This design was run with a modified .lib file in place of the original IHP SG13G2 PDK's. Gate delays, capacitances and power were changed (see the excerpt below), so these are not the results of the original IHP SG13G2. The PDK's .lef, .gds and wire RC files are unchanged.

--- config.mk ---
export PLATFORM = ihp-sg13g2
export DESIGN_NAME = dsp_simd_add_scheduler_flat
export DESIGN_NICKNAME = d
export VERILOG_FILES = /design/src/rtl/dsp_simd_add_scheduler_if.sv /design/src/rtl/dsp_simd_add_scheduler.sv /design/src/flat_wrapper.sv
export SDC_FILE = /design/constraint.sdc
export NUM_CORES = 1
export LEC_CHECK = 0
export ABC_CLOCK_PERIOD_IN_PS = 2800
export BUFFER_PORTS_ARGS = -buffer_cell sg13g2_buf_4
export CAP_MARGIN = 30
export CELL_PAD_IN_SITES_DETAIL_PLACEMENT = 0
export CELL_PAD_IN_SITES_GLOBAL_PLACEMENT = 1
export CORE_AREA = 20 20 246 249
export CTS_BUF_LIST = sg13g2_buf_4
export DETAILED_ROUTE_END_ITERATION = 16
export DIE_AREA = 0 0 266 269
export LIB_FILES = /design/modified/sg13g2_stdcell_typ_1p20V_25C.lib
export PLACE_DENSITY = 0.76
export SLEW_MARGIN = 20
export SYNTH_ARGS = -nofsm -noshare
export SYNTH_HDL_FRONTEND = slang
export SYNTH_SLANG_ARGS = --single-unit
--- constraint.sdc ---
create_clock -name clk -period 2.8 [get_ports clk]
set_clock_uncertainty 0.05 [all_clocks]
set_input_delay 0.14 -clock clk [delete_from_list [all_inputs] [get_ports clk]]
set_output_delay 0.14 -clock clk [all_outputs]
set_load 0.005 [all_outputs]
--- src/rtl/dsp_simd_add_scheduler_if.sv ---
// ---------------------------------------------------------------------------
// dsp_simd_add_scheduler_if
//
// Requester-side bundle of the SIMD adder scheduler: per-requester request
// handshake with operands, and the per-requester result strobe and data.
//
//   req_valid [NUM_REQ]         request valid, one bit per requester
//   req_ready [NUM_REQ]         request accepted this cycle
//   req_a/req_b [NUM_REQ*DATA_W] operands, slice i belongs to requester i
//   rsp_valid [NUM_REQ]         one-cycle result strobe per requester
//   rsp_data [NUM_REQ*DATA_W]   signed sum, slice i belongs to requester i
//
// Modports: master = requesters, slave = scheduler.
// ---------------------------------------------------------------------------
interface dsp_simd_add_scheduler_if #(
    parameter int NUM_REQ = 4,
    parameter int DATA_W  = 24
);
    logic [NUM_REQ-1:0]        req_valid;
    logic [NUM_REQ-1:0]        req_ready;
    logic [NUM_REQ*DATA_W-1:0] req_a;
    logic [NUM_REQ*DATA_W-1:0] req_b;
    logic [NUM_REQ-1:0]        rsp_valid;
    logic [NUM_REQ*DATA_W-1:0] rsp_data;

    modport master (
        output req_valid, req_a, req_b,
        input  req_ready, rsp_valid, rsp_data
    );

    modport slave (
        input  req_valid, req_a, req_b,
        output req_ready, rsp_valid, rsp_data
    );
endinterface

--- src/rtl/dsp_simd_add_scheduler.sv ---
// ---------------------------------------------------------------------------
// dsp_simd_add_scheduler
//
// Shares one two-lane signed SIMD adder (LATENCY clken-qualified cycles)
// between NUM_REQ requesters. Each RUN cycle a round-robin arbiter grants up
// to two requests, packs them into lanes 0/1, tracks the owners through a tag
// pipeline and registers each lane sum back into the owner's response slot.
// The adder's synchronous reset is sequenced at start-up and after a flush,
// and its clock enable is dropped whenever nothing is in flight.
//
// Ports:
//   clk, areset            clock, asynchronous active-high reset
//   req_if (slave)         requester handshake, operands and responses
//   flush / flush_done     drain in-flight ops and re-reset the adder / pulse
//   busy                   high unless in RUN with an empty tag pipeline
//   dsp_a0/b0/a1/b1        adder lane operands
//   dsp_clken, dsp_reset   adder clock enable and synchronous reset
//   dsp_add0/add1          adder lane sums
//
// Optional feature (macro DSP_SCHED_PERF_CNT_EN):
//   perf_ops         granted operations, saturating, cleared on flush_done
//   perf_idle_lanes  unused lane slots in RUN cycles with pending requests
// ---------------------------------------------------------------------------
module dsp_simd_add_scheduler #(
    parameter int NUM_REQ = 4,
    parameter int LATENCY = 2,
    parameter int DATA_W  = 24
) (
    input  logic                 clk,
    input  logic                 areset,
    dsp_simd_add_scheduler_if.slave req_if,
    input  logic                 flush,
    output logic                 flush_done,
    output logic                 busy,
    output logic [DATA_W-1:0]    dsp_a0,
    output logic [DATA_W-1:0]    dsp_b0,
    output logic [DATA_W-1:0]    dsp_a1,
    output logic [DATA_W-1:0]    dsp_b1,
    output logic                 dsp_clken,
    output logic                 dsp_reset,
    input  logic [DATA_W-1:0]    dsp_add0,
    input  logic [DATA_W-1:0]    dsp_add1
`ifdef DSP_SCHED_PERF_CNT_EN
    ,
    output logic [31:0]          perf_ops,
    output logic [31:0]          perf_idle_lanes
`endif
);

    localparam int IDW   = (NUM_REQ > 1) ? $clog2(NUM_REQ) : 1;
    localparam int CNT_W = $clog2(LATENCY + 2);

    typedef enum logic [1:0] {
        ST_INIT,
        ST_RUN,
        ST_DRAIN
    } state_e;

    typedef struct packed {
        logic           v0;
        logic [IDW-1:0] id0;
        logic           v1;
        logic [IDW-1:0] id1;
    } tag_t;

    state_e             state_q, state_d;
    logic [CNT_W-1:0]   init_cnt_q, init_cnt_d;
    logic               from_drain_q, from_drain_d;
    logic [IDW-1:0]     rr_ptr_q, rr_ptr_d;
    tag_t               tag_q [LATENCY];
    logic [NUM_REQ-1:0] rsp_valid_q, rsp_valid_d;
    logic [NUM_REQ*DATA_W-1:0] rsp_data_q;

    logic               grant_en;
    logic               grant0, grant1;
    logic [IDW-1:0]     id0, id1;
    logic [IDW-1:0]     last_id;
    logic [IDW-1:0]     idx_w;
    int                 idx;
    logic [NUM_REQ-1:0] ready_c;
    logic               pipe_busy;
    logic               init_last;
    logic [NUM_REQ-1:0] hit0, hit1;
    tag_t               tail;

    assign grant_en  = (state_q == ST_RUN) && !flush;
    assign init_last = (init_cnt_q == CNT_W'(LATENCY));
    assign tail      = tag_q[LATENCY-1];

    // Round-robin: scan cyclically from rr_ptr; the first valid requester
    // takes lane 0, the next one found takes lane 1.
    always_comb begin
        // NOTE: every variable gets a default before any condition so the
        // block stays purely combinational (no latch inferred).
        grant0 = 1'b0;
        grant1 = 1'b0;
        id0    = '0;
        id1    = '0;
        idx    = 0;
        idx_w  = '0;
        if (grant_en) begin
            for (int k = 0; k < NUM_REQ; k++) begin
                idx = int'(rr_ptr_q) + k;
                if (idx >= NUM_REQ) idx = idx - NUM_REQ;
                idx_w = IDW'(idx);
                if (req_if.req_valid[idx_w]) begin
                    if (!grant0) begin
                        grant0 = 1'b1;
                        id0    = idx_w;
                    end else if (!grant1) begin
                        grant1 = 1'b1;
                        id1    = idx_w;
                    end
                end
            end
        end
    end

    always_comb begin
        ready_c = '0;
        if (grant0) ready_c[id0] = 1'b1;
        if (grant1) ready_c[id1] = 1'b1;
    end

    assign req_if.req_ready = ready_c;

    // Unused lanes are driven to zero so idle lanes never toggle the adder.
    assign dsp_a0 = grant0 ? req_if.req_a[int'(id0)*DATA_W +: DATA_W] : '0;
    assign dsp_b0 = grant0 ? req_if.req_b[int'(id0)*DATA_W +: DATA_W] : '0;
    assign dsp_a1 = grant1 ? req_if.req_a[int'(id1)*DATA_W +: DATA_W] : '0;
    assign dsp_b1 = grant1 ? req_if.req_b[int'(id1)*DATA_W +: DATA_W] : '0;

    // Pointer moves past the last requester granted this cycle.
    always_comb begin
        last_id  = grant1 ? id1 : id0;
        rr_ptr_d = rr_ptr_q;
        if (grant0) begin
            rr_ptr_d = (int'(last_id) == NUM_REQ - 1) ? '0 : last_id + IDW'(1);
        end
    end

    always_comb begin
        pipe_busy = 1'b0;
        for (int s = 0; s < LATENCY; s++) begin
            pipe_busy = pipe_busy | tag_q[s].v0 | tag_q[s].v1;
        end
    end

    // Outputs are forced quiet while areset is held; dsp_reset stays high
    // because the state register sits in INIT.
    assign dsp_clken  = !areset && (grant0 || pipe_busy || (state_q == ST_INIT));
    assign dsp_reset  = (state_q == ST_INIT);
    assign busy       = !areset && ((state_q != ST_RUN) || pipe_busy);
    assign flush_done = (state_q == ST_INIT) && init_last && from_drain_q;

    always_comb begin
        state_d      = state_q;
        init_cnt_d   = init_cnt_q;
        from_drain_d = from_drain_q;
        unique case (state_q)
            ST_INIT: begin
                if (init_last) begin
                    state_d      = ST_RUN;
                    init_cnt_d   = '0;
                    from_drain_d = 1'b0;
                end else begin
                    init_cnt_d = init_cnt_q + CNT_W'(1);
                end
            end
            ST_RUN: begin
                if (flush) state_d = ST_DRAIN;
            end
            ST_DRAIN: begin
                if (!pipe_busy) begin
                    state_d      = ST_INIT;
                    init_cnt_d   = '0;
                    from_drain_d = 1'b1;
                end
            end
            default: state_d = ST_INIT;
        endcase
    end

    always_ff @(posedge clk or posedge areset) begin
        // NOTE: sequential state uses non-blocking assignments so every
        // register samples the pre-edge value of its inputs.
        if (areset) begin
            state_q      <= ST_INIT;
            init_cnt_q   <= '0;
            from_drain_q <= 1'b0;
            rr_ptr_q     <= '0;
        end else begin
            state_q      <= state_d;
            init_cnt_q   <= init_cnt_d;
            from_drain_q <= from_drain_d;
            rr_ptr_q     <= rr_ptr_d;
        end
    end

    // Tag pipeline mirrors the adder: it only advances when the adder does.
    always_ff @(posedge clk or posedge areset) begin
        if (areset) begin
            // NOTE: the tag pipe is reset explicitly (not left as plain
            // storage) so that ops in flight at reset never produce a response.
            for (int s = 0; s < LATENCY; s++) tag_q[s] <= '0;
        end else if (dsp_clken) begin
            tag_q[0] <= '{v0: grant0, id0: id0, v1: grant1, id1: id1};
            for (int s = 1; s < LATENCY; s++) tag_q[s] <= tag_q[s-1];
        end
    end

    // Lanes always carry distinct owners, so hit0 and hit1 never overlap.
    always_comb begin
        for (int i = 0; i < NUM_REQ; i++) begin
            hit0[i] = dsp_clken && tail.v0 && (tail.id0 == IDW'(i));
            hit1[i] = dsp_clken && tail.v1 && (tail.id1 == IDW'(i));
        end
        rsp_valid_d = hit0 | hit1;
    end

    always_ff @(posedge clk or posedge areset) begin
        if (areset) begin
            rsp_valid_q <= '0;
            rsp_data_q  <= '0;
        end else begin
            rsp_valid_q <= rsp_valid_d;
            for (int i = 0; i < NUM_REQ; i++) begin
                if (hit0[i]) rsp_data_q[i*DATA_W +: DATA_W] <= dsp_add0;
                else if (hit1[i]) rsp_data_q[i*DATA_W +: DATA_W] <= dsp_add1;
            end
        end
    end

    assign req_if.rsp_valid = rsp_valid_q;
    assign req_if.rsp_data  = rsp_data_q;

`ifdef DSP_SCHED_PERF_CNT_EN
    logic [31:0] perf_ops_q, perf_ops_d;
    logic [31:0] perf_idle_q, perf_idle_d;
    logic [1:0]  n_grant;
    logic [32:0] ops_sum, idle_sum;

    always_comb begin
        n_grant     = 2'(grant0) + 2'(grant1);
        ops_sum     = 33'(perf_ops_q) + 33'(n_grant);
        idle_sum    = 33'(perf_idle_q) + 33'(2'd2 - n_grant);
        perf_ops_d  = ops_sum[32] ? '1 : ops_sum[31:0];
        perf_idle_d = perf_idle_q;
        if ((state_q == ST_RUN) && (|req_if.req_valid)) begin
            perf_idle_d = idle_sum[32] ? '1 : idle_sum[31:0];
        end
        if (flush_done) begin
            perf_ops_d  = '0;
            perf_idle_d = '0;
        end
    end

    always_ff @(posedge clk or posedge areset) begin
        if (areset) begin
            perf_ops_q  <= '0;
            perf_idle_q <= '0;
        end else begin
            perf_ops_q  <= perf_ops_d;
            perf_idle_q <= perf_idle_d;
        end
    end

    assign perf_ops        = perf_ops_q;
    assign perf_idle_lanes = perf_idle_q;
`endif

endmodule
--- src/flat_wrapper.sv ---
// flat-port wrapper written by rule: the top's interface ports become plain ports
module dsp_simd_add_scheduler_flat 
#(
    parameter int NUM_REQ = 4,
    parameter int LATENCY = 2,
    parameter int DATA_W  = 24
)
  (clk, areset, flush, flush_done, busy, dsp_a0, dsp_b0, dsp_a1, dsp_b1, dsp_clken, dsp_reset, dsp_add0, dsp_add1, req_if_req_valid, req_if_req_a, req_if_req_b, req_if_req_ready, req_if_rsp_valid, req_if_rsp_data);
  dsp_simd_add_scheduler_if #(.NUM_REQ(NUM_REQ), .DATA_W(DATA_W)) req_if_i ();
  input  logic clk;
  input  logic areset;
  input  logic flush;
  output logic flush_done;
  output logic busy;
  output logic [DATA_W-1:0] dsp_a0;
  output logic [DATA_W-1:0] dsp_b0;
  output logic [DATA_W-1:0] dsp_a1;
  output logic [DATA_W-1:0] dsp_b1;
  output logic dsp_clken;
  output logic dsp_reset;
  input  logic [DATA_W-1:0] dsp_add0;
  input  logic [DATA_W-1:0] dsp_add1;
  input wire logic [$bits(req_if_i.req_valid)-1:0] req_if_req_valid;
  input wire logic [$bits(req_if_i.req_a)-1:0] req_if_req_a;
  input wire logic [$bits(req_if_i.req_b)-1:0] req_if_req_b;
  output wire logic [$bits(req_if_i.req_ready)-1:0] req_if_req_ready;
  output wire logic [$bits(req_if_i.rsp_valid)-1:0] req_if_rsp_valid;
  output wire logic [$bits(req_if_i.rsp_data)-1:0] req_if_rsp_data;
  assign req_if_i.req_valid = req_if_req_valid;
  assign req_if_i.req_a = req_if_req_a;
  assign req_if_i.req_b = req_if_req_b;
  assign req_if_req_ready = req_if_i.req_ready;
  assign req_if_rsp_valid = req_if_i.rsp_valid;
  assign req_if_rsp_data = req_if_i.rsp_data;
  dsp_simd_add_scheduler #(.NUM_REQ(NUM_REQ), .LATENCY(LATENCY), .DATA_W(DATA_W)) u_core (.clk(clk), .areset(areset), .req_if(req_if_i), .flush(flush), .flush_done(flush_done), .busy(busy), .dsp_a0(dsp_a0), .dsp_b0(dsp_b0), .dsp_a1(dsp_a1), .dsp_b1(dsp_b1), .dsp_clken(dsp_clken), .dsp_reset(dsp_reset), .dsp_add0(dsp_add0), .dsp_add1(dsp_add1));
endmodule
--- ihp-sg13g2_excerpts/config.mk ---
# Some lines of ihp-sg13g2/config.mk
# The design's config.mk overrides what is set with ?=.
export DONT_USE_CELLS += \
sg13g2_lgcp_1 \
sg13g2_sighold \
sg13g2_slgcp_1 \
sg13g2_dfrbp_2
export MIN_ROUTING_LAYER    ?= Metal2
export MAX_ROUTING_LAYER    ?= Metal5
--- ihp-sg13g2_excerpts/tech.lef ---
# Some lines of ihp-sg13g2/lef/sg13g2_tech.lef
LAYER Metal1
  TYPE ROUTING ;
  DIRECTION HORIZONTAL ;
  PITCH 0.42 ;
  WIDTH 0.16 ;
END Metal1
LAYER Metal2
  TYPE ROUTING ;
  DIRECTION VERTICAL ;
  PITCH 0.48 ;
  WIDTH 0.20 ;
END Metal2
LAYER Metal3
  TYPE ROUTING ;
  DIRECTION HORIZONTAL ;
  PITCH 0.42 ;
  WIDTH 0.20 ;
END Metal3
LAYER Metal4
  TYPE ROUTING ;
  DIRECTION VERTICAL ;
  PITCH 0.48 ;
  WIDTH 0.20 ;
END Metal4
LAYER Metal5
  TYPE ROUTING ;
  DIRECTION HORIZONTAL ;
  PITCH 0.42 ;
  WIDTH 0.20 ;
END Metal5
# Some lines of ihp-sg13g2/lef/sg13g2_stdcell.lef
SITE CoreSite
  CLASS CORE ;
  SIZE 0.48 BY 3.78 ;
END CoreSite
--- ihp-sg13g2_excerpts/setRC.tcl ---
# Some lines of ihp-sg13g2/setRC.tcl
# Resistance in kohm and capacitance in pF, per um of wire. Final timing uses extracted values instead.
set_layer_rc -layer Metal2 -resistance 2.53519E-03 -capacitance 1.69121E-04
set_layer_rc -layer Metal3 -resistance 1.54329E-03 -capacitance 1.82832E-04
set_layer_rc -layer Metal4 -resistance 6.31424E-04 -capacitance 1.66454E-04
set_layer_rc -layer Metal5 -resistance 6.84051E-04 -capacitance 8.57431E-05
set_wire_rc -signal -resistance 2.07259E-03 -capacitance 1.73072E-04
set_wire_rc -clock -resistance 2.48603E-03 -capacitance 1.44812E-04
--- ihp-sg13g2_excerpts/modified/cells.lib ---
/* modified .lib (not the original values) */
/* Excerpt of the modified library that the flow read. Cells: for some kinds of gate, the type with
   the most total area after synthesis of run 1. It also covers part of the worst setup path after
   synthesis of run 1. Delay tables are given for some arcs of that path, cut to the rows and
   columns near its slews and loads. Further tables are examples, with their first few index points
   only. Everything else is left out. */
/* /design/modified/sg13g2_stdcell_typ_1p20V_25C.lib (modified) */
library (sg13g2_stdcell_typ_1p20V_25C) {
  delay_model : table_lookup;
  capacitive_load_unit (1,pf);
  leakage_power_unit : "1pW";
  time_unit : "1ns";
  voltage_unit : "1V";
  nom_voltage : 1.2;
  power_lut_template (POWER_7x7ds1) {
    variable_1 : input_transition_time;
    variable_2 : total_output_net_capacitance;
  }
  lu_table_template (TIMING_DELAY_7x7ds1) {
    variable_1 : input_net_transition;
    variable_2 : total_output_net_capacitance;
  }
  power_lut_template (passive_POWER_7x1ds1) {
    variable_1 : input_transition_time;
  }
  cell (sg13g2_a21oi_1) {
    area : 9.072;
    cell_leakage_power : 75.5548;
    pin (Y) {
      direction : "output";
      function : "!((A1*A2)+B1)";
      timing () {
        related_pin : "A1";
        timing_sense : negative_unate;
        timing_type : combinational;
        cell_rise (TIMING_DELAY_7x7ds1) {
          index_1 ("0.0186, 0.0966, 0.174");
          index_2 ("0.001, 0.0234");
          values ( \
            "0.0501939, 0.191212", \
            "0.0777331, 0.225943", \
            "0.0928082, 0.255144" \
          );
        }
      }
      internal_power () {
        related_pin : "B1";
        rise_power (POWER_7x7ds1) {
          index_1 ("0.0186, 0.0966, 0.174");
          index_2 ("0.001, 0.0234, 0.039");
          values ( \
            "0.00260164, 0.00312072, 0.00307284", \
            "0.00253268, 0.00283201, 0.00288773", \
            "0.00271133, 0.0027432, 0.00281223" \
          );
        }
      }
    }
    pin (A1) {
      direction : "input";
      capacitance : 0.0036167;
    }
    pin (A2) {
      direction : "input";
      capacitance : 0.00365939;
    }
    pin (B1) {
      direction : "input";
      capacitance : 0.00345395;
    }
  }
  cell (sg13g2_and2_1) {
    area : 9.072;
    cell_leakage_power : 133.482;
    pin (X) {
      direction : "output";
      function : "(A*B)";
      timing () {
        related_pin : "A";
        timing_sense : positive_unate;
        timing_type : combinational;
        cell_rise (TIMING_DELAY_7x7ds1) {
          index_1 ("0.0186, 0.0966, 0.174");
          index_2 ("0.001, 0.0234, 0.039");
          values ( \
            "0.0603307, 0.122925, 0.162694", \
            "0.0896234, 0.153103, 0.192804", \
            "0.108846, 0.173077, 0.212984" \
          );
        }
      }
    }
    pin (A) {
      direction : "input";
      capacitance : 0.00345788;
    }
    pin (B) {
      direction : "input";
      capacitance : 0.00344912;
    }
  }
  cell (sg13g2_buf_1) {
    area : 7.2576;
    cell_leakage_power : 77.2219;
    pin (X) {
      direction : "output";
      function : "A";
    }
    pin (A) {
      direction : "input";
      capacitance : 0.00255763;
    }
  }
  cell (sg13g2_buf_4) {
    area : 14.5152;
    pin (X) {
      direction : "output";
      function : "A";
      timing () {
        related_pin : "A";
        timing_sense : positive_unate;
        timing_type : combinational;
        cell_fall (TIMING_DELAY_7x7ds1) {
          index_1 ("0.0186, 0.0966");
          index_2 ("0.001, 0.0936");
          values ( \
            "0.0674402, 0.136778", \
            "0.107833, 0.178259" \
          );
        }
      }
    }
    pin (A) {
      direction : "input";
      capacitance : 0.00418343;
    }
  }
  cell (sg13g2_dfrbpq_1) {
    area : 48.9888;
    cell_leakage_power : 750.459;
    pin (Q) {
      direction : "output";
      function : "IQ";
      timing () {
        related_pin : "CLK";
        timing_sense : non_unate;
        timing_type : rising_edge;
        cell_rise (TIMING_DELAY_7x7ds1) {
          index_1 ("0.0186, 0.0966, 0.174");
          index_2 ("0.001, 0.0234");
          values ( \
            "0.167254, 0.237065", \
            "0.207455, 0.277881", \
            "0.234921, 0.305218" \
          );
        }
      }
    }
    pin (CLK) {
      direction : "input";
      capacitance : 0.00310204;
      internal_power () {
        rise_power (passive_POWER_7x1ds1) {
          index_1 ("0.0186, 0.0966");
          values ( \
            "0.0163493, 0.0157775" \
          );
        }
      }
    }
    pin (D) {
      direction : "input";
      capacitance : 0.00158997;
    }
    pin (RESET_B) {
      direction : "input";
      capacitance : 0.00569706;
    }
    ff (IQ,IQN) {
      clear : "RESET_B'";
      clocked_on : "CLK";
      next_state : "D";
    }
  }
  cell (sg13g2_inv_1) {
    area : 5.4432;
    cell_leakage_power : 42.8422;
    pin (Y) {
      direction : "output";
      function : "!(A)";
      timing () {
        related_pin : "A";
        timing_sense : negative_unate;
        timing_type : combinational;
        cell_rise (TIMING_DELAY_7x7ds1) {
          index_1 ("0.0186, 0.0966, 0.174");
          index_2 ("0.108, 0.18, 0.3");
          values ( \
            "0.318905, 0.518173, 0.849492", \
            "0.363448, 0.563548, 0.894211", \
            "0.405855, 0.604919, 0.93662" \
          );
        }
      }
    }
    pin (A) {
      direction : "input";
      capacitance : 0.00312552;
    }
  }
  cell (sg13g2_mux2_1) {
    area : 18.144;
    cell_leakage_power : 201.998;
    pin (X) {
      direction : "output";
      function : "(!S*A0)+(S*A1)";
      timing () {
        related_pin : "A0";
        timing_sense : positive_unate;
        timing_type : combinational;
        cell_rise (TIMING_DELAY_7x7ds1) {
          index_1 ("0.0186, 0.0966, 0.174");
          index_2 ("0.001, 0.0234, 0.039");
          values ( \
            "0.0855388, 0.162, 0.210062", \
            "0.12399, 0.200812, 0.248977", \
            "0.150155, 0.227944, 0.276265" \
          );
        }
      }
      internal_power () {
        related_pin : "S";
        rise_power (POWER_7x7ds1) {
          index_1 ("0.0186, 0.0966");
          index_2 ("0.001, 0.0234, 0.039");
          values ( \
            "0.0105291, 0.0109705, 0.0110024", \
            "0.0104231, 0.0108422, 0.01091" \
          );
        }
      }
    }
    pin (A0) {
      direction : "input";
      capacitance : 0.00314202;
    }
    pin (A1) {
      direction : "input";
      capacitance : 0.00325961;
    }
    pin (S) {
      direction : "input";
      capacitance : 0.00570685;
    }
  }
  cell (sg13g2_nand2_1) {
    area : 7.2576;
    cell_leakage_power : 112.931;
    pin (Y) {
      direction : "output";
      function : "!(A*B)";
    }
    pin (A) {
      direction : "input";
      capacitance : 0.00401144;
    }
    pin (B) {
      direction : "input";
      capacitance : 0.00413959;
    }
  }
  cell (sg13g2_nand2b_1) {
    area : 9.072;
    pin (Y) {
      direction : "output";
      function : "!(!A_N*B)";
      timing () {
        related_pin : "B";
        timing_sense : negative_unate;
        timing_type : combinational;
        cell_fall (TIMING_DELAY_7x7ds1) {
          index_1 ("1.263, 2.5074");
          index_2 ("0.001, 0.0234, 0.039");
          values ( \
            "0.147926, 0.42951, 0.547601", \
            "0.197676, 0.58466, 0.752186" \
          );
        }
      }
    }
    pin (A_N) {
      direction : "input";
      capacitance : 0.00311663;
    }
    pin (B) {
      direction : "input";
      capacitance : 0.00420526;
    }
  }
  cell (sg13g2_nor2b_1) {
    area : 9.072;
    cell_leakage_power : 175.848;
    pin (Y) {
      direction : "output";
      function : "!(A+!B_N)";
      timing () {
        related_pin : "A";
        timing_sense : negative_unate;
        timing_type : combinational;
        cell_rise (TIMING_DELAY_7x7ds1) {
          index_1 ("0.0186, 0.0966");
          index_2 ("0.001, 0.0234, 0.039");
          values ( \
            "0.0328495, 0.156322, 0.240178", \
            "0.0541763, 0.189125, 0.273088" \
          );
        }
      }
    }
    pin (A) {
      direction : "input";
      capacitance : 0.00277731;
    }
    pin (B_N) {
      direction : "input";
      capacitance : 0.00215263;
    }
  }
  cell (sg13g2_o21ai_1) {
    area : 9.072;
    cell_leakage_power : 112.71;
    pin (Y) {
      direction : "output";
      function : "!((A1+A2)*B1)";
      timing () {
        related_pin : "A2";
        timing_sense : negative_unate;
        timing_type : combinational;
        cell_rise (TIMING_DELAY_7x7ds1) {
          index_1 ("0.174, 0.3294, 0.6408");
          index_2 ("0.001, 0.0234");
          values ( \
            "0.0770648, 0.203624", \
            "0.0982115, 0.249559", \
            "0.129422, 0.322899" \
          );
        }
      }
    }
    pin (A1) {
      direction : "input";
      capacitance : 0.00357384;
    }
    pin (A2) {
      direction : "input";
      capacitance : 0.00354104;
    }
    pin (B1) {
      direction : "input";
      capacitance : 0.00340221;
    }
  }
  cell (sg13g2_or2_1) {
    area : 9.072;
    cell_leakage_power : 127.533;
    pin (X) {
      direction : "output";
      function : "(A+B)";
      timing () {
        related_pin : "A";
        timing_sense : positive_unate;
        timing_type : combinational;
        cell_rise (TIMING_DELAY_7x7ds1) {
          index_1 ("0.0186, 0.0966");
          index_2 ("0.001, 0.0234, 0.039");
          values ( \
            "0.038893, 0.0844153, 0.114384", \
            "0.064536, 0.110419, 0.140425" \
          );
        }
      }
    }
    pin (A) {
      direction : "input";
      capacitance : 0.00259219;
    }
    pin (B) {
      direction : "input";
      capacitance : 0.00241198;
    }
  }
  cell (sg13g2_xnor2_1) {
    area : 14.5152;
    cell_leakage_power : 183.081;
    pin (Y) {
      direction : "output";
      function : "!(A^B)";
      timing () {
        related_pin : "A";
        timing_sense : non_unate;
        timing_type : combinational;
        cell_rise (TIMING_DELAY_7x7ds1) {
          index_1 ("0.0186, 0.0966");
          index_2 ("0.001, 0.0234, 0.039");
          values ( \
            "0.0467806, 0.160317, 0.237658", \
            "0.0704665, 0.187981, 0.265636" \
          );
        }
      }
    }
    pin (A) {
      direction : "input";
      capacitance : 0.0059591;
    }
    pin (B) {
      direction : "input";
      capacitance : 0.00539361;
    }
  }
}
(results with the modified .lib)
## Use of the excerpt's cells after synthesis of run 1

Cells by type:

| cell | count | total area (um^2) |
|---|---|---|
| dfrbpq_1 | 119 | 5829.7 |
| a21oi_1 | 226 | 2050.3 |
| mux2_1 | 104 | 1887.0 |
| o21ai_1 | 143 | 1297.3 |
| nand2_1 | 136 | 987.0 |
| nor2b_1 | 106 | 961.6 |
| buf_1 | 58 | 420.9 |
| buf_4 | 15 | 217.7 |
| nand2b_1 | 9 | 81.6 |
| or2_1 | 8 | 72.6 |
| inv_1 | 11 | 59.9 |
| and2_1 | 4 | 36.3 |
| xnor2_1 | 1 | 14.5 |
| types not in the excerpt (18) | 275 | 3209.6 |
| total | 1215 | 17126.0 |

## Cell delays on the worst setup path before layout of run 1

OpenSTA, ideal clock, no wires.

| start of the path | value |
|---|---|
| path kind | input to register |
| arrival at the input port | 0.1400 ns |

Arc by arc:

| cell | timing arc | transitions | input slew (ns) | output load (pF) | cell delay (ns) | arrival at the output (ns) |
|---|---|---|---|---|---|---|
| buf_4 | A to X | fall to fall | 0.0000 | 0.0350 | 0.0832 | 0.2232 |
| inv_1 | A to Y | fall to rise | 0.0439 | 0.6874 | 1.9329 | 2.1560 |
| nand2b_1 | B to Y | rise to fall | 2.7664 | 0.0066 | 0.3112 | 2.4672 |
| o21ai_1 | A2 to Y | fall to rise | 0.2920 | 0.0016 | 0.0969 | 2.5641 |

| at the end point | value |
|---|---|
| arrival time | 2.5641 ns |
| required time | 2.6094 ns |
| path slack | 0.0453 ns |

(results with the modified .lib)
==> results of run 1 <==
==> repair_timing <==
item,in CTS,in global routing
setup buffers,0,1
pin swaps,0,1
endpoints found under the setup margin,3,48
endpoints found under the hold margin,98,1
hold buffers,74,1
gates resized for setup,1,8
==> per-stage QoR <==
stage                     utilization, %  hold slack, ps  instance area [µm²]  power, mW
after floorplan                        -             177                17100       6.98
after global placement              47.2             234                23800       8.43
after detailed placement            47.2             240                23800       8.46
after CTS                           51.2           0.530                25700       9.82
after global routing                51.3            2.26                25800       10.3
final                               51.3            27.2                25800       9.84
==> cell families (layout without fill, tap and decap cells) <==
kind of cell,Yosys count,after routing,synth area share [%]
XOR/XNOR,1,1,0.0848
AO/OA/AOI/OAI,477,477,27.1
flip-flops,119,119,34.0
buffers and inverters,139,786,8.41
multiplexers,104,104,11.0
AND/OR/NAND/NOR,375,375,19.4
==> worst max-delay path: cells and delay by family, from the launching register on <==
family	cells	cell delay (ps)
buffers and inverters	6	970
AND/OR/NAND/NOR	2	220
flip-flops	1	260
AO/OA/AOI/OAI	4	550
==> per-layer routing <==
metal   routed length (µm)  GRT usage [%]  part of all wire, %
Metal2               30600           25.9                   48
Metal3               31700           20.2                   50
Metal4                1640         0.0894                  2.6
Metal5                  85         0.0439                 0.13
==> worst max-delay path by stage <==
stage | start | slack (ps) | to | cells past startpoint
finish | u_core.rr_ptr_q[0] | 180 | dsp_b1[8] | 12
global route | u_core.rr_ptr_q[0] | 9 | dsp_b1[11] | 12
CTS | u_core.rr_ptr_q[0] | 20 | dsp_b1[6] | 12
detailed placement | u_core.rr_ptr_q[0] | 460 | dsp_b1[13] | 12
global placement | u_core.rr_ptr_q[0] | 550 | dsp_b1[13] | 12
floorplan | areset | 1080 | u_core.from_drain_q | 2
==> placed cells by master (no fill, tap or decap), types with 3 or more instances in the layout <==
cell type / instances
nand3b_1: 53
inv_2: 3
buf_1: 161
buf_2: 22
dfrbpq_1: 119
nand2_1: 136
nor2b_1: 106
buf_8: 5
or3_1: 3
o21ai_1: 143
a221oi_1: 3
a21o_1: 52
a22oi_1: 51
a21oi_1: 226
nor2_1: 40
nor3_1: 6
buf_4: 501
or2_1: 8
inv_1: 19
mux2_1: 104
and2_1: 4
dlygate4sd3_1: 75
nand2b_1: 9
==> state kept, by name (all words and copies together) (netlist names) <==
signal and cells:
u_core.req_if.rsp_valid 4, u_core.from_drain_q 1, u_core.init_cnt_q 2, u_core.tag_q 12, u_core.req_if.rsp_data 96, u_core.rr_ptr_q 2
u_core.state_q 2
==> power by group through the flow <==
| stage | combinational [mW] | sequential [mW] | clock (mW) |
|---|---|---|---|
| 4_1_cts | 3.88 | 4.77 | 1.17 |
| 3_3_place_gp | 3.63 | 4.80 | 0 |
| 6_report | 3.92 | 4.76 | 1.16 |
| 2_1_floorplan | 2.25 | 4.73 | 0 |
| 5_1_grt | 4.19 | 4.80 | 1.26 |
| 3_5_place_dp | 3.65 | 4.80 | 0 |
==> layout make-up <==
cell class / count / share of cell area [%]
Sequential cell: 119 / 22.6
Clock buffer: 49 / 2.76
Inverter: 13 / 0.295
Clock inverter: 9 / 0.190
Timing Repair Buffer: 715 / 35.9
Multi-Input combinational cell: 957 / 38.2
==> results.rst, run 1 <==
.. list-table::
   :header-rows: 1

   * - Metric
     - Value
   * - Clock edge transition at the registers on the reported setup and hold paths
     - 40 ps
   * - Hold depth
     - 4
   * - Maximum fanout count along the critical path
     - 8
   * - Number of global-route vias before repair
     - 11913
   * - Required time at the worst-slack endpoint
     - 2610 ps
   * - Most Frequent Cell on Critical Path
     - buf_2
   * - Minimum period implied by the final worst setup slack
     - 2620 ps
   * - Reported max-cap violation count
     - 0
   * - Cells along the critical path
     - buf_1, nand2b_1, a21oi_1, a221oi_1, buf_2, buf_2, buf_1, buf_2, nand3b_1, a21oi_1, a21o_1, buf_4
   * - Relative area change from synthesis to final layout
     - 50.6%
   * - Worst setup slack before clock tree synthesis
     - 460 ps
   * - Die extent in y
     - 269 µm
   * - Count of endpoints failing setup in the final report
     - 0
   * - Most used flip-flop cell after synthesis
     - dfrbpq_1
   * - Nature of the critical path startpoint
     - flop
   * - P per Cell Area
     - 382 nW/µm²
   * - TritonCTS clock tree
     - done
   * - Share of power burned in registers
     - 48.4%
   * - Tightest Pin Transition
     - 708 ps
   * - Total Neg Setup Slack
     - 0 ps
   * - Critical-path top delay cell
     - dfrbpq_1
   * - RSZ-0062 raised after global routing
     - false
   * - Synth top cells by count
     - a21oi_1, o21ai_1, nand2_1, dfrbpq_1, nor2b_1
   * - Pins over their fanout limit
     - 1
   * - Number of nets still failing antenna checks after routing
     - 0
   * - Depth of the worst register-to-register path
     - 9
   * - Origin of the critical flop-to-flop path
     - u_core.tag_q[2]
   * - Total global routing track utilization
     - 11.4%
   * - Total vias in the final route
     - 11416
   * - Number of distinct library cells after synthesis
     - 31
   * - Min-delay worst type
     - in2reg
   * - Number of levels in the clock H-tree
     - 5
   * - Total number of yosys warnings
     - 1
   * - Footprint of the multi-input gates
     - 9860 µm²
   * - Top cells by area in the synthesized netlist
     - dfrbpq_1, a21oi_1, mux2_1
   * - Iteration-0 DRC Markers
     - 578
   * - I/O pin count
     - 451
   * - DRC violation count after routing
     - 0
   * - Skew-Pair Late Insertion Delay
     - 420 ps
   * - Net count after synthesis
     - 1462
   * - Share of the synthesized area in the top cell type
     - 34.0%
   * - Max Slew Vio Count
     - 0
   * - Fin nets
     - 2102
   * - Final Routed Wirelength
     - 64000 µm
   * - Total internal power
     - 7.46 mW
   * - Part of the power in the clock network
     - 11.8%
   * - Endpoint of the worst hold path
     - u_core.tag_q[8]
   * - Final setup margin
     - 175 ps
   * - Reg-to-reg setup timing slack
     - 740 ps
   * - Clk root buf
     - buf_4
   * - Mean instance size in the synthesized netlist
     - 14.1 µm²
   * - Number of input and output port buffers inserted
     - 450
   * - Destination of the worst register-to-register timing path
     - u_core.req_if.rsp_data[8]
   * - Fin. Hold Viols
     - 0
   * - Sw frac
     - 24.2%
   * - Pin count of the biggest net entering global routing
     - 17
   * - Total iterations of the first detailed-routing run
     - 5
   * - Placed Cells incl. Taps
     - 1728
   * - Layout Cells excl Fill
     - 1862
   * - Maximum operating frequency
     - 0.381 GHz
   * - Routed len/inst
     - 34.4 µm
   * - Leakage Power
     - 1830 nW
   * - Number of inserted filler cells in the final layout
     - 2977
   * - Count of inserted tapcells
     - 0
   * - Mapped cell area
     - 17100 µm²
   * - Horizontal extent of the die
     - 266 µm
   * - Ratio of cells with drive above 1 in the final layout
     - 28.8%
   * - Peak supply drop
     - 8550 µV
   * - Path type of the worst setup path
     - reg2out
   * - Sequential cell area
     - 5830 µm²
   * - Failing checks
     - fanout limit
   * - Status
     - finished, violations left
   * - Sequential area share after synthesis
     - 34.0%
   * - Placement Rows
     - 59
   * - Endpoint type of the worst setup path
     - output port
   * - Critical Path Max Stage Delay
     - 260 ps
   * - Floorplan die area
     - 71600 µm²
   * - Part of the power in combinational logic
     - 39.8%
   * - Worst-case headroom to the max-slew limit
     - 71.8%
   * - Initial Utilization
     - 34.0%
   * - Most common cell in the netlist
     - a21oi_1
   * - Arr. time, crit path
     - 2430 ps
   * - TritonCTS Buffers
     - 49
   * - Cell type with the highest aggregate area in the netlist
     - dfrbpq_1
   * - Global-route wire length before repair
     - 92800 µm
   * - Net switching power of the design
     - 2.38 mW
   * - Buffers from clock root to sink, at most
     - 3
   * - Detailed placement HPWL
     - 53600 µm
   * - Antenna violations before repair
     - 0
   * - Post-Syn Instances
     - 1215
   * - DR vias/cell
     - 6.13
   * - Final weighted congestion in routability-driven placement
     - 0.679
   * - Crit share post-route
     - 93.7%
   * - Number of inserted diodes
     - 0
   * - Total core area
     - 50300 µm²
   * - Overall overflow remaining after global route
     - 0
   * - Worst hold path startpoint
     - req_if_req_valid[1]
   * - Clk sinks
     - 119
   * - Seq cells post-synth
     - 119
(Power assumes the default switching activity.)
==> inputs of run 2 (changes only) <==
--- a/config.mk
+++ b/config.mk
@@ -5,6 +5,7 @@
 export SDC_FILE = /design/constraint.sdc
 export NUM_CORES = 1
 export LEC_CHECK = 0
+export ABC_AREA = 1
 export ABC_CLOCK_PERIOD_IN_PS = 2800
 export BUFFER_PORTS_ARGS = -buffer_cell sg13g2_buf_4
 export CAP_MARGIN = 30
@@ -15,7 +16,7 @@
 export DETAILED_ROUTE_END_ITERATION = 16
 export DIE_AREA = 0 0 266 269
 export LIB_FILES = /design/modified/sg13g2_stdcell_typ_1p20V_25C.lib
-export PLACE_DENSITY = 0.76
+export PLACE_DENSITY = 0.77
 export SLEW_MARGIN = 20
 export SYNTH_ARGS = -nofsm -noshare
 export SYNTH_HDL_FRONTEND = slang
(results with the modified .lib)
==> run 2 against run 1 <==
Net effect:
- the flow still finishes with violations (fanout limit)
- core utilization shrank 0.58 points
- non-clock buffer count decreased by 6
- combinational power grew 15%
- die area unchanged
- synthesized cell count is 12% higher
- register-to-register slack worse by 180 ps
- worst setup slack lost 14 ps
- hold slack improved by 220 ps
- clock power is essentially flat
- sequential power rose by 6.7%
- maximum frequency fell by 0.52%
- global-route usage increased by 0.10 points
- critical endpoint is now dsp_a0[2]
==> results.rst, run 2 <==
.. list-table::
   :header-rows: 1

   * - Metric
     - Value
   * - Most Frequent Cell on Critical Path
     - nor2_2 (was buf_2)
   * - Number of global-route vias before repair
     - 12210 (was 11913)
   * - Floorplan die area
     - 71600 µm² (unchanged)
   * - Share of power burned in registers
     - 47.3% (was 48.4%)
   * - Die extent in y
     - 269 µm (unchanged)
   * - Count of endpoints failing setup in the final report
     - 0 (unchanged)
   * - Iteration-0 DRC Markers
     - 611 (was 578)
   * - Worst setup slack before clock tree synthesis
     - 299 ps (was 460 ps)
   * - Routed len/inst
     - 32.3 µm (was 34.4 µm)
   * - I/O pin count
     - 451 (unchanged)
   * - Relative area change from synthesis to final layout
     - 53.1% (was 50.6%)
   * - TritonCTS clock tree
     - done (unchanged)
   * - Final setup margin
     - 162 ps (was 175 ps)
   * - Total vias in the final route
     - 11838 (was 11416)
   * - Post-Syn Instances
     - 1359 (was 1215)
   * - Total Neg Setup Slack
     - 0 ps (unchanged)
   * - Mean instance size in the synthesized netlist
     - 12.3 µm² (was 14.1 µm²)
   * - Total iterations of the first detailed-routing run
     - 4 (was 5)
   * - Cells along the critical path
     - buf_1, or2_1, o21ai_1, nor2_1, nor2_2, nand2_2, nor2_2, inv_1, o21ai_1, nor2_2, nor2_2, buf_2, buf_1, a22oi_1, a21oi_1, buf_4 (was buf_1, nand2b_1, a21oi_1, a221oi_1, buf_2, buf_2, buf_1, buf_2, nand3b_1, a21oi_1, a21o_1, buf_4)
   * - Number of input and output port buffers inserted
     - 450 (unchanged)
   * - Number of distinct library cells after synthesis
     - 29 (was 31)
   * - Maximum operating frequency
     - 0.379 GHz (was 0.381 GHz)
   * - Clk root buf
     - buf_4 (unchanged)
   * - Buffers from clock root to sink, at most
     - 3 (unchanged)
   * - Total power consumption of the routed design
     - 10.7 mW (was 9.84 mW)
   * - Most common cell in the netlist
     - o21ai_1 (was a21oi_1)
   * - Part of the power in the clock network
     - 11.0% (was 11.8%)
   * - DR vias/cell
     - 5.89 (was 6.13)
   * - Failing checks
     - fanout limit (unchanged)
   * - Max FFs per register
     - 96 (unchanged)
   * - P per Cell Area
     - 421 nW/µm² (was 382 nW/µm²)
   * - Worst Hold Margin
     - 250 ps (was 27.2 ps)
   * - Crit share post-route
     - 94.2% (was 93.7%)
   * - Critical-path top delay cell
     - dfrbpq_2 (was dfrbpq_1)
   * - Final cell utilization of the core
     - 50.7% (was 51.3%)
   * - Total number of yosys warnings
     - 1 (unchanged)
   * - Tightest Pin Transition
     - 520 ps (was 708 ps)
   * - Ratio of cells with drive above 1 in the final layout
     - 30.3% (was 28.8%)
   * - Path type of the worst setup path
     - reg2out (unchanged)
   * - Part of the power in combinational logic
     - 41.7% (was 39.8%)
   * - Sw frac
     - 29.0% (was 24.2%)
   * - Overall overflow remaining after global route
     - 0 (unchanged)
   * - Number of nets still failing antenna checks after routing
     - 0 (unchanged)
   * - Category of cells accounting for the largest share of critical-path delay
     - buffers and inverters (unchanged)
   * - Required time at the worst-slack endpoint
     - 2610 ps (about the same)
   * - Global-route wire length before repair
     - 93800 µm (was 92800 µm)
   * - Worst-case headroom to the max-slew limit
     - 79.3% (was 71.8%)
   * - Top cells by area in the synthesized netlist
     - dfrbpq_1, o21ai_1, a21oi_1 (was dfrbpq_1, a21oi_1, mux2_1)
   * - Clk sinks
     - 119 (unchanged)
   * - Fin. Hold Viols
     - 0 (unchanged)
   * - Share of the synthesized area in the top cell type
     - 35.0% (was 34.0%)
   * - Min-delay worst type
     - reg2reg (was in2reg)
   * - Number of levels in the clock H-tree
     - 5 (unchanged)
   * - Nature of the critical path startpoint
     - flop (unchanged)
   * - Footprint of the multi-input gates
     - 8910 µm² (was 9860 µm²)
   * - Synth top cells by count
     - o21ai_1, inv_1, a21oi_1, nor2b_1 (was a21oi_1, o21ai_1, nand2_1, dfrbpq_1, nor2b_1)
   * - Maximum fanout count along the critical path
     - 8 (unchanged)
   * - Placement Rows
     - 59 (unchanged)
   * - Pin count of the biggest net entering global routing
     - 17 (unchanged)
   * - Max Slew Vio Count
     - 0 (unchanged)
   * - Sequential cell area
     - 5830 µm² (about the same)
   * - Fin nets
     - 2251 (was 2102)
   * - Skew-Pair Late Insertion Delay
     - 420 ps (about the same)
   * - Antenna violations before repair
     - 0 (unchanged)
   * - Final weighted congestion in routability-driven placement
     - 0.660 (was 0.679)
   * - Final Routed Wirelength
     - 64900 µm (was 64000 µm)
   * - Total global routing track utilization
     - 11.5% (was 11.4%)
   * - Clock edge transition at the registers on the reported setup and hold paths
     - 40 ps (about the same)
   * - RSZ-0062 raised after global routing
     - true (was false)
   * - Status
     - finished, violations left (unchanged)
   * - Minimum period implied by the final worst setup slack
     - 2640 ps (was 2620 ps)
   * - Total internal power
     - 7.63 mW (was 7.46 mW)
   * - Critical Path Max Stage Delay
     - 270 ps (was 260 ps)
   * - Detailed placement HPWL
     - 54000 µm (was 53600 µm)
   * - Arr. time, crit path
     - 2450 ps (was 2430 ps)
   * - Mapped cell area
     - 16700 µm² (was 17100 µm²)
   * - Initial Utilization
     - 33.1% (was 34.0%)
   * - Buf+Inv Stages, Crit Path
     - 5 (was 6)
   * - Cell type with the highest aggregate area in the netlist
     - dfrbpq_1 (unchanged)
   * - Number of inserted filler cells in the final layout
     - 3066 (was 2977)
   * - DRC violation count after routing
     - 0 (unchanged)
   * - Count of inserted tapcells
     - 0 (unchanged)
   * - Number of inserted diodes
     - 0 (unchanged)
   * - Most common library cell in the layout ignoring fill and taps
     - buf_4 (unchanged)
   * - Seq cells post-synth
     - 119 (unchanged)
   * - Reported max-cap violation count
     - 0 (unchanged)
   * - Sequential area share after synthesis
     - 35.0% (was 34.0%)
   * - Net switching power of the design
     - 3.12 mW (was 2.38 mW)
   * - Net count after synthesis
     - 1606 (was 1462)
   * - Endpoint type of the worst setup path
     - output port (unchanged)
   * - Total core area
     - 50300 µm² (unchanged)
   * - Horizontal extent of the die
     - 266 µm (unchanged)
   * - Commonest cells after routing, fill and taps aside
     - buf_4, o21ai_1, inv_1 (was buf_4, a21oi_1, buf_1)
   * - Pins over their fanout limit
     - 1 (unchanged)
   * - Most used flip-flop cell after synthesis
     - dfrbpq_1 (unchanged)
   * - Peak supply drop
     - 6500 µV (was 8550 µV)
   * - Leakage Power
     - 1850 nW (was 1830 nW)
   * - TritonCTS Buffers
     - 49 (unchanged)
-- run 2: cell count changes after synthesis, moves of 73 or more --
cell and delta:
inv_1 +125, mux2_1 -102, a21oi_1 -95, nor3_1 +88, nor2_1 +78, nand3_1 +73
-- run 2: kinds of logic (layout without fill, tap and decap cells) --
logic type	after synthesis	after routing	synth area share (%)
AO/OA/AOI/OAI	401	401	22.6
XOR/XNOR	4	4	0.349
buffers and inverters	253	905	11.7
flip-flops	119	119	35.0
multiplexers	2	2	0.218
AND/OR/NAND/NOR	580	580	30.1
-- run 2: metrics by stage --
| step | cell area, µm² | cells |
|---|---|---|
| 2_1_floorplan | 16700 | 1359 |
| 3_3_place_gp | 23300 | 1864 |
| 3_5_place_dp | 23300 | 1864 |
| 5_1_grt | 25500 | 2011 |
| 6_report | 25500 | 2011 |
| 4_1_cts | 25300 | 2003 |
-- run 2: layer usage --
layer	GRT usage (%)	up-vias	routed length (µm)	share of wire [%]
Metal1	-	5927	-	-
Metal2	25.1	5588	29600	46
Metal3	21.2	321	33500	52
Metal4	0.215	2	1810	2.8
Metal5	0	-	2	0.0031
-- run 2: worst paths after layout --
check,start,to,slack (ps),cells after the start
min in group asynchronous,areset,u_core.req_if.rsp_data[13],560,4
worst min register to register,u_core.tag_q[9],u_core.tag_q[3],250,2
worst min-delay path,u_core.tag_q[9],u_core.tag_q[3],250,2
max in group asynchronous,areset,u_core.req_if.rsp_valid[2],920,8
worst max register to register,u_core.rr_ptr_q[0],u_core.tag_q[6],560,16
worst max-delay path,u_core.rr_ptr_q[0],dsp_a0[2],160,16
-- run 2: what timing repair did --
action | CTS | global route
hold buffers | 74 | 0
endpoints found under the hold margin | 101 | 0
pin swaps | 2 | 3
endpoints found under the setup margin | 71 | 93
resized for setup | 6 | 43
setup buffers | 7 | 8
-- run 2: worst min-delay path, stage by stage, from the launching register on --
cell,delay [ps]
dfrbpq_1,200
nand2_1,40
o21ai_1,30
-- run 2: area by class of cell --
class                           count  area share (%)
Clock buffer                       49            2.79
Inverter                          138            3.02
Multi-Input combinational cell    987            35.0
Timing Repair Buffer              709            36.2
Clock inverter                      9           0.192
Sequential cell                   119            22.9
-- run 2: power groups by stage --
stage / logic (mW) / clock network [mW] / registers (mW)
after floorplan: 2.41 / 0 / 5.00
after detailed placement: 4.18 / 0 / 5.12
after global routing: 4.85 / 1.27 / 5.13
final: 4.49 / 1.18 / 5.08
after global placement: 4.14 / 0 / 5.11
after CTS: 4.41 / 1.18 / 5.09
==> inputs of run 3 (changes only) <==
--- a/config.mk
+++ b/config.mk
@@ -6,17 +6,17 @@
 export NUM_CORES = 1
 export LEC_CHECK = 0
 export ABC_AREA = 1
-export ABC_CLOCK_PERIOD_IN_PS = 2800
+export ABC_CLOCK_PERIOD_IN_PS = 2900
 export BUFFER_PORTS_ARGS = -buffer_cell sg13g2_buf_4
 export CAP_MARGIN = 30
 export CELL_PAD_IN_SITES_DETAIL_PLACEMENT = 0
 export CELL_PAD_IN_SITES_GLOBAL_PLACEMENT = 1
-export CORE_AREA = 20 20 246 249
+export CORE_AREA = 20 20 234 237
 export CTS_BUF_LIST = sg13g2_buf_4
 export DETAILED_ROUTE_END_ITERATION = 16
-export DIE_AREA = 0 0 266 269
+export DIE_AREA = 0 0 254 257
 export LIB_FILES = /design/modified/sg13g2_stdcell_typ_1p20V_25C.lib
-export PLACE_DENSITY = 0.77
+export PLACE_DENSITY = 0.81
 export SLEW_MARGIN = 20
 export SYNTH_ARGS = -nofsm -noshare
 export SYNTH_HDL_FRONTEND = slang
==> constraint.sdc (replaced) <==
create_clock -name clk -period 2.9 [get_ports clk]
set_clock_uncertainty 0.05 [all_clocks]
set_input_delay 0.145 -clock clk [delete_from_list [all_inputs] [get_ports clk]]
set_output_delay 0.145 -clock clk [all_outputs]
set_load 0.005 [all_outputs]
(results with the modified .lib)
==> run 3 against run 2 <==
Net effect:
- the run still ends with fanout limit unresolved
- via count is 0.14% lower
- sequential power is 3% lower
- global-route usage is 1.2 points higher
- non-clock buffer count rose by 6
- register-to-register slack better by 30 ps
- clock power down 3%
- critical endpoint is now dsp_a0[17]
==> results.rst, run 3 (synthesized netlist as in run 2, its figures left out) <==
.. list-table::
   :header-rows: 1

   * - Metric
     - Value
   * - Status
     - finished, violations left (unchanged)
   * - Global-route wire length before repair
     - 94300 µm (was 93800 µm)
   * - Min-delay worst type
     - in2reg (was reg2reg)
   * - Most Frequent Cell on Critical Path
     - nor2_1 (was nor2_2)
   * - Part of the power in the clock network
     - 10.7% (was 11.0%)
   * - Buf+Inv Stages, Crit Path
     - 6 (was 5)
   * - Clock edge transition at the registers on the reported setup and hold paths
     - 40 ps (about the same)
   * - TritonCTS clock tree
     - done (unchanged)
   * - Placed inst area
     - 23500 µm² (was 23300 µm²)
   * - Tightest Pin Transition
     - 567 ps (was 520 ps)
   * - Peak supply drop
     - 8030 µV (was 6500 µV)
   * - Number of input and output port buffers inserted
     - 450 (unchanged)
   * - Die extent in y
     - 257 µm (was 269 µm)
   * - Initial Utilization
     - 36.8% (was 33.1%)
   * - Overall overflow remaining after global route
     - 0 (unchanged)
   * - Buffers from clock root to sink, at most
     - 3 (unchanged)
   * - Pins over their fanout limit
     - 1 (unchanged)
   * - Final cell utilization of the core
     - 56.7% (was 50.7%)
   * - Total global routing track utilization
     - 12.7% (was 11.5%)
   * - Total iterations of the first detailed-routing run
     - 4 (unchanged)
   * - Total internal power
     - 7.55 mW (was 7.63 mW)
   * - Max Slew Vio Count
     - 0 (unchanged)
   * - Clk root buf
     - buf_4 (unchanged)
   * - TritonCTS Buffers
     - 49 (unchanged)
   * - Sw frac
     - 28.7% (was 29.0%)
   * - Cells along the critical path
     - buf_8, inv_8, nor2_1, nor2_1, nor2_1, nor2_2, nand2_2, nor2_2, inv_1, nor2_1, o21ai_1, nand2b_2, buf_1, buf_1, nor2b_1, a21oi_1, a21oi_1, buf_4 (was buf_1, or2_1, o21ai_1, nor2_1, nor2_2, nand2_2, nor2_2, inv_1, o21ai_1, nor2_2, nor2_2, buf_2, buf_1, a22oi_1, a21oi_1, buf_4)
   * - Path type of the worst setup path
     - reg2out (unchanged)
   * - Count of inserted tapcells
     - 0 (unchanged)
   * - Clk sinks
     - 119 (unchanged)
   * - Endpoint type of the worst setup path
     - output port (unchanged)
   * - Crit share post-route
     - 92.8%
   * - P per Cell Area
     - 413 nW/µm² (was 421 nW/µm²)
   * - Max FFs per register
     - 96 (unchanged)
   * - DR vias/cell
     - 5.86 (was 5.89)
   * - Metal2 layer usage reported by global route
     - 28.1% (was 25.1%)
   * - Fin. Hold Viols
     - 0 (unchanged)
   * - GR Util Metal4
     - 0.269% (was 0.215%)
   * - Commonest cells after routing, fill and taps aside
     - buf_4, o21ai_1, buf_1 (was buf_4, o21ai_1, inv_1)
   * - Total core area
     - 45200 µm² (was 50300 µm²)
   * - Maximum operating frequency
     - 0.372 GHz
   * - Total vias in the final route
     - 11821 (was 11838)
   * - Number of inserted diodes
     - 0 (unchanged)
   * - Minimum period implied by the final worst setup slack
     - 2690 ps
   * - Total Neg Setup Slack
     - 0 ps (unchanged)
   * - DRC violation count after routing
     - 0 (unchanged)
   * - Worst-case headroom to the max-slew limit
     - 77.4% (was 79.3%)
   * - Part of the power in combinational logic
     - 43.0% (was 41.7%)
   * - Ratio of cells with drive above 1 in the final layout
     - 29.2% (was 30.3%)
   * - Detailed placement HPWL
     - 53600 µm (was 54000 µm)
   * - Number of levels in the clock H-tree
     - 5 (unchanged)
   * - Critical-path top delay cell
     - dfrbpq_2 (unchanged)
   * - Arr. time, crit path
     - 2500 ps (was 2450 ps)
   * - Post-route cell area
     - 25700 µm² (was 25500 µm²)
   * - Pin count of the biggest net entering global routing
     - 17 (unchanged)
   * - Metal3 Usage GRT
     - 23.0% (was 21.2%)
   * - Horizontal extent of the die
     - 254 µm (was 266 µm)
   * - Number of inserted filler cells in the final layout
     - 2601 (was 3066)
   * - Nature of the critical path startpoint
     - flop (unchanged)
   * - Floorplan die area
     - 65300 µm² (was 71600 µm²)
   * - Failing checks
     - fanout limit (unchanged)
   * - Highest-utilization routing layer at the global route stage
     - Metal2 (unchanged)
   * - Total power consumption of the routed design
     - 10.6 mW (was 10.7 mW)
   * - Final Routed Wirelength
     - 64300 µm (was 64900 µm)
   * - Most common library cell in the layout ignoring fill and taps
     - buf_4 (unchanged)
   * - Iteration-0 DRC Markers
     - 642 (was 611)
   * - Count of endpoints failing setup in the final report
     - 0 (unchanged)
   * - Fin nets
     - 2257 (was 2251)
   * - Placed Cells incl. Taps
     - 1872 (was 1864)
   * - Reported max-cap violation count
     - 0 (unchanged)
   * - Number of nets still failing antenna checks after routing
     - 0 (unchanged)
   * - Routed len/inst
     - 31.9 µm (was 32.3 µm)
   * - Layout Cells excl Fill
     - 2017 (was 2011)
   * - Placement Rows
     - 56 (was 59)
   * - Skew-Pair Late Insertion Delay
     - 420 ps (about the same)
   * - Share of power burned in registers
     - 46.3% (was 47.3%)
   * - Category of cells accounting for the largest share of critical-path delay
     - simple AND/OR/NAND/NOR gates (was buffers and inverters)
   * - Final weighted congestion in routability-driven placement
     - 0.660 (about the same)
   * - Relative area change from synthesis to final layout
     - 54.1% (was 53.1%)
   * - Maximum fanout count along the critical path
     - 8 (unchanged)
   * - Number of global-route vias before repair
     - 12335 (was 12210)
   * - Leakage Power
     - 1500 nW (was 1850 nW)
   * - Antenna violations before repair
     - 0 (unchanged)
   * - Net switching power of the design
     - 3.04 mW (was 3.12 mW)
   * - Required time at the worst-slack endpoint
     - 2710 ps (was 2610 ps)
   * - Critical Path Max Stage Delay
     - 230 ps (was 270 ps)
   * - I/O pin count
     - 451 (unchanged)
run 3: cell count changes in the layout (fill, tap and decap cells not counted), sizes merged:
cell,change
buf,+6
run 3: power by group through the flow:
stage / Clock [mW] / Sequential, mW / Combinational [mW]
global placement: 0 / 4.94 / 4.25
floorplan: 0 / 4.83 / 2.32
finish: 1.14 / 4.91 / 4.55
CTS: 1.14 / 4.91 / 4.46
global route: 1.23 / 4.95 / 4.91
detailed placement: 0 / 4.94 / 4.28
run 3: timing repair:
| action | CTS | global route |
|---|---|---|
| hold endpoints to repair | 100 | 0 |
| pin swaps | 0 | 5 |
| setup buffers | 0 | 13 |
| resized for setup | 2 | 20 |
| hold buffers | 74 | 0 |
| setup endpoints to repair | 40 | 97 |
run 3: final timing paths:
check / end / slack, ps / cells past startpoint / startpoint
setup reg to reg: u_core.req_if.rsp_data[92] / 590 / 10 / u_core.tag_q[2]
hold reg to reg: u_core.from_drain_q / 240 / 2 / u_core.from_drain_q
hold / removal: u_core.tag_q[10] / 190 / 6 / req_if_req_valid[3]
setup / recovery: dsp_a0[17] / 210 / 18 / u_core.rr_ptr_q[0]
min in group asynchronous: u_core.tag_q[11] / 630 / 4 / areset
max in group asynchronous: u_core.req_if.rsp_data[32] / 880 / 9 / areset
run 3: cell type report:
class	count	area [µm²]	area share [%]
timing repair buffer	715	9400	36.7
clock buffer	49	711	2.77
inverter	138	773	3.01
sequential	119	5830	22.7
multi-input combinational	987	8890	34.6
clock inverter	9	49.0	0.191
run 3: tightest hold or removal path: cells and delay by family:
kind / cells / cell delay [ps]
AO/OA/AOI/OAI: 3 / 280
buffers and inverters: 1 / 70
AND/OR/NAND/NOR: 2 / 140
run 3: layer usage:
metal / part of all wire (%) / vias up / wire length (µm)
Metal2: 46 / 5478 / 29300
Metal1: - / 5949 / -
Metal5: 0.20 / - / 130
Metal4: 3.4 / 12 / 2180
Metal3: 51 / 382 / 32700
run 3: through the flow:
| step | hold WS (ps) | setup WS (ps) |
|---|---|---|
| global placement | 232 | 412 |
| CTS | 207 | 8.05 |
| floorplan | 209 | 420 |
| finish | 195 | 210 |
| detailed placement | 236 | 353 |
| global route | 192 | -13.1 |
